**src/rtl/cmp_pkg.sv**
```systemverilog
// Shared types and elaboration helpers for the sequential magnitude comparator.
// The optional early-exit build is selected in the top level with CMP_EARLY_EXIT_EN.
package cmp_pkg;

    // Two-state control: waiting for a request, or walking through the slices
    typedef enum logic {
        IDLE = 1'b0,
        RUN  = 1'b1
    } cmp_state_t;

    // Width of the slice index; at least one bit so NSLICE=1 still has a legal vector
    function automatic int idx_width(input int nslice);
        return (nslice > 1) ? $clog2(nslice) : 1;
    endfunction

    // Legal geometry: at least two operand bits, slice within range, whole number of slices
    function automatic bit cfg_ok(input int width, input int slice);
        return (width >= 2) && (slice >= 1) && (slice <= width) && ((width % slice) == 0);
    endfunction

endpackage

```
**src/rtl/cmp_slice.sv**
```systemverilog
// Combinational compare of two SLICE-bit vectors, MSB-first xnor/and cascade:
// a bit position decides "greater" only when every more significant bit is equal.
module cmp_slice #(
    parameter int SLICE = 4
) (
    input  logic [SLICE-1:0] a,
    input  logic [SLICE-1:0] b,
    output logic             eq,
    output logic             gt
);

    logic [SLICE-1:0] bit_eq;
    logic [SLICE-1:0] gt_term;

    genvar gi;
    generate
        for (gi = 0; gi < SLICE; gi = gi + 1) begin : g_bit
            assign bit_eq[gi] = a[gi] ~^ b[gi];
            if (gi == SLICE - 1) begin : g_top
                assign gt_term[gi] = a[gi] & ~b[gi];
            end else begin : g_lower
                // All more significant bits must match before this bit may decide
                assign gt_term[gi] = (&bit_eq[SLICE-1:gi+1]) & a[gi] & ~b[gi];
            end
        end
    endgenerate

    assign eq = &bit_eq;
    assign gt = |gt_term;

endmodule

```
**src/rtl/seq_magnitude_comparator.sv**
```systemverilog
// Multi-cycle magnitude comparator: compares two WIDTH-bit operands MSB-first,
// SLICE bits per clock, with a start/busy/done handshake. Signed operands are
// mapped to offset binary on capture so a single unsigned datapath serves both.
// Default build has data-independent latency (NSLICE cycles). Defining
// CMP_EARLY_EXIT_EN lets RUN finish on the first differing slice instead.
module seq_magnitude_comparator
    import cmp_pkg::*;
#(
    parameter int WIDTH = 16,
    parameter int SLICE = 4
) (
    input  logic             clk,
    input  logic             reset,
    input  logic             start,
    input  logic [WIDTH-1:0] a,
    input  logic [WIDTH-1:0] b,
    input  logic             signed_mode,
    output logic             busy,
    output logic             done,
    output logic             a_eq_b,
    output logic             a_lt_b,
    output logic             a_gt_b
);

    localparam int NSLICE = WIDTH / SLICE;
    localparam int IDX_W  = idx_width(NSLICE);
    localparam bit CFG_OK = cfg_ok(WIDTH, SLICE);

    localparam logic [IDX_W-1:0] LAST_IDX = IDX_W'(NSLICE - 1);
    localparam logic [WIDTH-1:0] SIGN_BIT = {1'b1, {(WIDTH-1){1'b0}}};

    generate
        if (!CFG_OK) begin : g_cfg_err
            $error("seq_magnitude_comparator: WIDTH must be >= 2 and a multiple of SLICE");
        end
    endgenerate

    cmp_state_t       state_q, state_d;
    logic [IDX_W-1:0] idx_q, idx_d;
    logic [WIDTH-1:0] a_q, a_d;
    logic [WIDTH-1:0] b_q, b_d;
    logic             decided_q, decided_d;
    logic             gt_r_q, gt_r_d;
    logic             done_q, done_d;
    logic             eq_q, eq_d;
    logic             lt_q, lt_d;
    logic             gt_q, gt_d;

    // Latched operands split into slices, element 0 holding the most significant slice
    logic [SLICE-1:0] a_slice [NSLICE];
    logic [SLICE-1:0] b_slice [NSLICE];
    logic [SLICE-1:0] cur_a;
    logic [SLICE-1:0] cur_b;
    logic             slice_eq;
    logic             slice_gt;

    genvar gi;
    generate
        for (gi = 0; gi < NSLICE; gi = gi + 1) begin : g_split
            assign a_slice[gi] = a_q[WIDTH-1-gi*SLICE -: SLICE];
            assign b_slice[gi] = b_q[WIDTH-1-gi*SLICE -: SLICE];
        end
    endgenerate

    // Route the slice selected by the index into the single slice comparator
    always_comb begin : p_slice_mux
        cur_a = '0;
        cur_b = '0;
        for (int i = 0; i < NSLICE; i++) begin
            if (idx_q == IDX_W'(i)) begin
                cur_a = a_slice[i];
                cur_b = b_slice[i];
            end
        end
    end

    cmp_slice #(
        .SLICE (SLICE)
    ) u_slice (
        .a  (cur_a),
        .b  (cur_b),
        .eq (slice_eq),
        .gt (slice_gt)
    );

    // Next-state and result logic: capture on start, fold one slice per cycle, publish at the end
    always_comb begin : p_next
        logic first_diff;
        logic finish;

        state_d   = state_q;
        idx_d     = idx_q;
        a_d       = a_q;
        b_d       = b_q;
        decided_d = decided_q;
        gt_r_d    = gt_r_q;
        done_d    = 1'b0;
        eq_d      = eq_q;
        lt_d      = lt_q;
        gt_d      = gt_q;
        first_diff = 1'b0;
        finish     = 1'b0;

        case (state_q)
            IDLE: begin
                if (start) begin
                    // Flipping the sign bit turns two's-complement order into unsigned order
                    a_d       = signed_mode ? (a ^ SIGN_BIT) : a;
                    b_d       = signed_mode ? (b ^ SIGN_BIT) : b;
                    idx_d     = '0;
                    decided_d = 1'b0;
                    gt_r_d    = 1'b0;
                    state_d   = RUN;
                end
            end
            RUN: begin
                // Only the most significant differing slice decides the order
                first_diff = !decided_q && !slice_eq;
                if (first_diff) begin
                    decided_d = 1'b1;
                    gt_r_d    = slice_gt;
                end
`ifdef CMP_EARLY_EXIT_EN
                finish = (idx_q == LAST_IDX) || first_diff;
`else
                // Keep walking after a decision so latency never depends on the data
                finish = (idx_q == LAST_IDX);
`endif
                if (finish) begin
                    state_d = IDLE;
                    done_d  = 1'b1;
                    eq_d    = !decided_d;
                    gt_d    = decided_d && gt_r_d;
                    lt_d    = decided_d && !gt_r_d;
                end else begin
                    idx_d = idx_q + IDX_W'(1);
                end
            end
            default: begin
                state_d = IDLE;
            end
        endcase
    end

    // State and output registers with synchronous reset; reset also aborts a compare in flight
    always_ff @(posedge clk) begin : p_regs
        if (reset) begin
            state_q   <= IDLE;
            idx_q     <= '0;
            a_q       <= '0;
            b_q       <= '0;
            decided_q <= 1'b0;
            gt_r_q    <= 1'b0;
            done_q    <= 1'b0;
            eq_q      <= 1'b0;
            lt_q      <= 1'b0;
            gt_q      <= 1'b0;
        end else begin
            state_q   <= state_d;
            idx_q     <= idx_d;
            a_q       <= a_d;
            b_q       <= b_d;
            decided_q <= decided_d;
            gt_r_q    <= gt_r_d;
            done_q    <= done_d;
            eq_q      <= eq_d;
            lt_q      <= lt_d;
            gt_q      <= gt_d;
        end
    end

    assign busy   = (state_q == RUN);
    assign done   = done_q;
    assign a_eq_b = eq_q;
    assign a_lt_b = lt_q;
    assign a_gt_b = gt_q;

endmodule

```
**config.mk**
```make
export PLATFORM = ihp-sg13g2
export DESIGN_NAME = seq_magnitude_comparator
export DESIGN_NICKNAME = d
export VERILOG_FILES = /design/src/rtl/cmp_pkg.sv /design/src/rtl/cmp_slice.sv /design/src/rtl/seq_magnitude_comparator.sv
export SDC_FILE = /design/constraint.sdc
export NUM_CORES = 1
export LEC_CHECK = 0
export BUFFER_PORTS_ARGS = -buffer_cell sg13g2_buf_2
export CAP_MARGIN = 5
export CORE_MARGIN = 22
export CORE_UTILIZATION = 44
export DETAILED_ROUTE_END_ITERATION = 8
export PLACE_DENSITY_LB_ADDON = 0.12
export SLEW_MARGIN = 5
export SYNTH_ARGS = -nofsm -noshare
export SYNTH_HDL_FRONTEND = slang
export SYNTH_HIERARCHICAL = 1
export SYNTH_SLANG_ARGS = --single-unit
```
**constraint.sdc**
```tcl
create_clock -name clk -period 2.3 [get_ports clk]
set_input_delay 0.46 -clock clk [delete_from_list [all_inputs] [get_ports clk]]
set_output_delay 0.46 -clock clk [all_outputs]
set_load 0.02 [all_outputs]
```
==> results of run 1 <==
## flip-flops by register name (all words and copies together), names as in the netlist
register	count
a_gt_b	1
busy	1
a_q	16
idx_q	2
done	1
b_q	16
a_eq_b	1
gt_r_q	1
a_lt_b	1
decided_q	1
## routing by layer
metal,track usage (%),wire length (um),part of all wire [%]
Metal2,13.4,3710,57
Metal3,7.59,2760,42
Metal4,0,62,0.95
Metal5,0,0,0
## final cells by class
cell class                      count  area, sq um
Clock inverter                      7         38.1
Tie cell                           41          298
Clock buffer                        9          131
Inverter                            6         32.7
Multi-Input combinational cell    151         1550
Sequential cell                    41         2010
Timing Repair Buffer               61          515
Fill cell                         504         3920
## worst min-delay path, delay by kind of cell, from the launching register on
| family | cells | cell delay (ps) |
|---|---|---|
| and+or+nand+nor | 1 | 50 |
| AOI/OAI and AO/OA | 1 | 40 |
| DFF | 1 | 180 |
## final timing paths
kind	to	slack (ps)	depth (start not counted)
worst max-delay path	a_gt_b	430	7
worst min-delay path	a_lt_b	300	2
worst max register to register	a_gt_b	430	7
worst min register to register	a_lt_b	300	2
## cells in the mapped netlist, drive strengths merged
| master | n |
|---|---|
| a221oi | 2 |
| nor2b | 3 |
| mux2 | 1 |
| inv | 6 |
| nand2b | 5 |
| and2 | 2 |
| nor2 | 10 |
| tiehi | 1 |
| dfrbpq | 41 |
| xor2 | 6 |
| nand3 | 2 |
| or2 | 1 |
| buf | 16 |
| nor4 | 1 |
| nor3 | 4 |
| mux4 | 8 |
| a22oi | 4 |
| or3 | 1 |
| nand2 | 62 |
| o21ai | 3 |
| a21o | 1 |
| a21oi | 34 |
| nand3b | 1 |
## cells by family (layout without fill, tap and decap cells)
kind of cell,Yosys count,count (layout)
simple gates,92,92
compound gates,44,44
flops,41,41
buf+inv,22,83
mux,9,9
xor+xnor,6,6
other cells,1,41
## report_power, final
group | internal [mW] | switching [mW]
logic | 0.0762 | 0.0762
registers | 1.01 | 0.0171
clock network | 0.153 | 0.171
total | 1.24 | 0.264
## layout by cell type (no fill, tap or decap), drive strengths merged
cell	n
tiehi	41
o21ai	3
or2	1
nor3	4
nand2	62
mux2	1
a22oi	4
xor2	6
inv	13
and2	2
mux4	8
buf	70
nand2b	5
nand3	2
a21o	1
a21oi	34
nor2	10
nand3b	1
or3	1
a221oi	2
dfrbpq	41
nor4	1
nor2b	3
## through the flow
stage	setup WS [ps]	power [mW]
after floorplan	886	1.16
after global placement	492	1.19
after detailed placement	446	1.19
after CTS	432	1.52
after global routing	319	1.57
final	426	1.50
==> qor.yml, run 1 <==
status: "completed"
grt_max_degree: 9
area_delta_synth_final_pct: 18.3
dpl_cell_area_sq_um: 4410
crit_start: "idx_q[0]"
path_buf_inv: 1
grt_first_pass_wirelength_mm: 10.6
gp_congestion: 0.493
p_leak_nw: 258
drc: 0
worst_pin_slew_ps: 329
period_needed_ps: 1870
yosysWarnings: 4
drv_fanout: 0
syn_avg_cell_area_sq_um: 18.0
io_buffers: 40
core_sq_um: 8490
hold_buffers: 0
hold_path.class: "flop to flop"
skew_ps: 5.46
cts_root_buffer: "buf_4"
clock_latency_ps: 230
tap_cells: 0
postRouteAntennaNets: 0
setup_violations: 0
synth_mux_area_share_pct: 8.35
fin_area_sq_um: 4580
path_clk_slew_ps: 50
arrival_ps: 1990
cts.sinks: 41
dr.pass1.iters: 4
std_cell_rows: 24
tns_ps: 0
finalHoldViolations: 0
num_vias: 1644
crit_chain: "buf_1 > mux4_1 > xor2_1 > nor4_1 > nor2b_1 > nor3_1 > a21o_1"
start_util_pct: 45.5
ys_ff_latch: 41
startpoint_type: "flop"
cp-end-kind: "flop"
fmax_ghz: 0.534
crit_slowest_cell: "dfrbpq_1"
wl_per_cell_um: 20.7
drv_cap: 0
placedCellCount: 300
chipWidth_um: 138
synth_simple_gate_area_share_pct: 18.7
cpPeakStageDelay_ps: 340
nets: 347
netlist_instances: 215
overflow: 0
fin_cells: 316
synth_comb_area_leader: "simple AND/OR/NAND/NOR gates"
ys_seq_area_share_pct: 51.9
drive_gt1_share_pct: 16.1
holdWs_ps: 297
synth_compound_area_share_pct: 10.9
synth_area_leaders: "dfrbpq_1 (52%), nand2_1 (12%), a21oi_1 (8.0%), mux4_1 (7.9%), buf_8 (4.9%)"
synth_top_cell_by_area: "dfrbpq_1"
grt_usage_pct: 5.06
clockBufferDepth: 2
vias_per_cell: 5.20
critical_path.max_fanout: 8
grt_pass1_vias: 1790
synthesis.area_sq_um: 3870
die_h_um: 138
path_delay_family: "simple AND/OR/NAND/NOR gates"
diodes: 0
peakVddDrop_v: 0.00215
wl_mm: 6.53
worstSetupPathType: "flop to flop"
tritoncts: "built"
dp_hpwl_mm: 5.19
utilization_pct: 53.9
cts.repair.resized: 0
rsz0062_at_grt: "no"
antenna_found_initial: 0
dr.first_iter.drc_count: 55
ys_types: 28
crit_required_ps: 2420
r2r_start: "idx_q[0]"
post-route-period-util_pct: 81.5
max-slew-margin-rel_pct: 86.9
cts_made_buffers: 9
io_pins: 41
hold_start: "a_lt_b"
yosysTopAreaCellShare_pct: 51.9
htree_levels: 3
synth_xor_area_share_pct: 2.25
die-area_sq_um: 19000
maxSlewViolCount: 0
post-cts-setup-buffers: 0
power_density_nw_per_um2: 328
Note: power is estimated with default switching activity, not from simulation.
==> run 2: changes to the inputs <==
ABC_AREA = 1   (was unset)
clock period = 1.56 ns   (was 2.3 ns; I/O delays follow)
==> run 2 against run 1 <==
  * Setup slack lost 350 ps
  * Count of clock-buffer cells in the layout is the same
  * Sequential power grew 51%
  * Utilization grew 2.8 points
==> qor.yml, run 2 <==
crit_required_ps: 1680  # -740 ps
cts_root_buffer: "buf_4"
crit_chain: "inv_1 > nand2_1 > inv_4 > nand2_1 > nand4_1 > nand2_2 > nand2_2 > nor2_2 > nand2_2 > nor3_2 > buf_8 > nor2_2 > nor2b_1 > nor2_2 > nand3_1 > nand2_1"
drv_cap: 0  # unchanged
gp_congestion: 0.491  # -0.49%
status: "completed"
grt_first_pass_wirelength_mm: 10.7  # +0.34%
worst_slack_ps: 74.3  # -352 ps
period_needed_ps: 1490  # -388 ps
finalHoldViolations: 0  # unchanged
drive_gt1_share_pct: 23.1  # +7.0 points
skew_ps: 2.11  # -3.35 ps
io_buffers: 40  # unchanged
start_util_pct: 44.8  # -0.78 points
htree_levels: 3  # unchanged
overflow: 0  # unchanged
startpoint_type: "flop"
tap_cells: 0  # unchanged
wl_mm: 6.88  # +5.3%
arrival_ps: 1600  # -390 ps
chipWidth_um: 136  # -1.5%
reg_top3: "a_q x16, b_q x16, idx_q x2"
clock_latency_ps: 230  # about the same
pre_cts_ws_ps: 17.4  # -428 ps
nets: 381  # +9.8%
cts.sinks: 41  # unchanged
crit_start: "idx_q[1]"
syn_avg_cell_area_sq_um: 15.4  # -15%
drc: 0  # unchanged
wl_per_cell_um: 19.6  # -4.9%
mostFrequentLayoutCells: "buf_2 (44), inv_1 (43), tiehi (41), dfrbpq_1 (39), a21oi_1 (34)"
groute.layer.metal2.usage_pct: 13.4  # +0.068 points
area_delta_synth_final_pct: 26.7
cpPeakStageDelay_ps: 210  # -130 ps
vias_per_cell: 4.97  # -4.4%
grt_usage_pct: 5.46  # +0.40 points
peakVddDrop_v: 0.00760  # +250%
top_usage_layer: "Metal2"
yosysTopAreaCellShare_pct: 54.2  # +2.3 points
num_vias: 1740  # +5.8%
dr.pass1.iters: 4  # unchanged
maxSlewViolCount: 0  # unchanged
tritoncts: "built"
max-slew-margin-rel_pct: 91.5  # +4.6 points
post-route-period-util_pct: 95.2  # +14 points
cp-end-kind: "flop"
crit_slowest_cell: "dfrbpq_2"
core_sq_um: 8270  # -2.6%
die_h_um: 136  # -1.5%
setup_violations: 0  # unchanged
grt_pass1_vias: 1827  # +2.1%
netlist_instances: 241  # +12%
drv_fanout: 0  # unchanged
ys_ff_latch: 41  # unchanged
synthTopCellsByCount: "dfrbpq_1 (41), inv_1 (39), a21oi_1 (34), o21ai_1 (32), nand2_1 (23)"
power_density_nw_per_um2: 484  # +48%
dp_hpwl_mm: 5.45  # +5.1%
mostFrequentLayoutCell: "buf_2"
grt_util_metal3_pct: 8.97  # +1.4 points
fmax_ghz: 0.673  # +26%
io_pins: 41  # unchanged
ys_types: 24  # -14%
synthesis.area_sq_um: 3700  # -4.2%
ys_seq_area_share_pct: 54.2  # +2.3 points
utilization_pct: 56.7  # +2.8 points
synth_top_cell_by_area: "dfrbpq_1"
synth_area_leaders: "dfrbpq_1 (54%), a21oi_1 (8.3%), o21ai_1 (7.8%), inv_1 (5.7%), nand2_1 (4.5%)"
critical_path.max_fanout: 8  # unchanged
dr.first_iter.drc_count: 51  # -7.3%
diodes: 0  # unchanged
postRouteAntennaNets: 0  # unchanged
hold_start: "a[13]"
synth_ff_type: "dfrbpq_1"
totalPowerFinal_mw: 2.27  # +51%
synth_most_common_cell: "dfrbpq_1"
p_leak_nw: 240  # -7.0%
metal4_usage_pct: 0  # unchanged
grt_max_degree: 9  # unchanged
antenna_found_initial: 0  # unchanged
std_cell_rows: 24  # unchanged
path_clk_slew_ps: 40  # about the same
worst_pin_slew_ps: 214  # -116 ps
cts_made_buffers: 9  # unchanged
yosysWarnings: 4  # unchanged
hold_path.class: "input port to flop"
worstSetupPathType: "flop to flop"
r2r_start: "idx_q[1]"
die-area_sq_um: 18400  # -2.9%
clockBufferDepth: 2  # unchanged
run 2: cell types whose count changed after synthesis, sizes merged, moves of 3 or more:
cell / before / now
buf: 16 / 11
mux4: 8 / 0
nor2b: 3 / 6
a22oi: 4 / 13
o21ai: 3 / 32
inv: 6 / 41
nand2: 62 / 27
xnor2: 0 / 3
nor3: 4 / 8
xor2: 6 / 0
nand2b: 5 / 2
nand3: 2 / 8
run 2: power breakdown:
group          internal (mW)  switching, mW
Sequential              1.50         0.0335
Clock                  0.225          0.240
Combinational          0.123          0.147
run 2: cells by family after synthesis:
group,Yosys count,share of synthesized area [%]
and+or+nand+nor,65,15.1
AOI/OAI and AO/OA,79,20.0
buffers and inverters,52,9.26
other,1,0.196
xor gates and xnor gates,3,1.18
DFF,41,54.2
run 2: worst max-delay path: cells and delay by family, from the launching register on:
| kind | cells | cell delay (ps) |
|---|---|---|
| buf+inv | 3 | 230 |
| flops | 1 | 210 |
| simple gates | 13 | 930 |
run 2: timing repair:
item / CTS / global route
hold endpoints to repair: 0 / 0
hold buffers: 0 / 0
gates resized for setup: 1 / 14
setup buffers: 0 / 2
cloned: 0 / 0
setup endpoints to repair: 1 / 5
pin swaps: 0 / 8
run 2: worst paths after layout:
kind / endpoint / slack [ps] / depth (start not counted)
worst max-delay path: a_gt_b / 70 / 16
worst min-delay path: a_q[13] / 240 / 3
worst max register to register: a_gt_b / 70 / 16
worst min register to register: a_gt_b / 310 / 2
run 2: per-stage QoR:
stage / TNS [ps] / cell area, sq um / hold slack (ps) / std cells
floorplan: 0 / 3990 / 283 / 281
global placement: 0 / 4430 / 294 / 331
detailed placement: 0 / 4440 / 297 / 332
CTS: 0 / 4610 / 230 / 348
global route: -2.09 / 4690 / 220 / 350
finish: 0 / 4690 / 244 / 350
run 2: layout make-up:
class                   instances  area, sq um
flip-flops and latches         41         2010
repair buffers                 64          593
clock buffers                   9          131
clock inverters                 7         38.1
inverters                      41          236
multi-input cells             147         1380
fillers                       492         3580
tie cells                      41          298
run 2: routing by layer:
metal | vias up | wire [um] | part of all wire, %
Metal1 | 999 | - | -
Metal4 | 0 | 50 | 0.73
Metal2 | 731 | 3690 | 54
Metal3 | 10 | 3130 | 46
Metal5 | - | 0 | 0
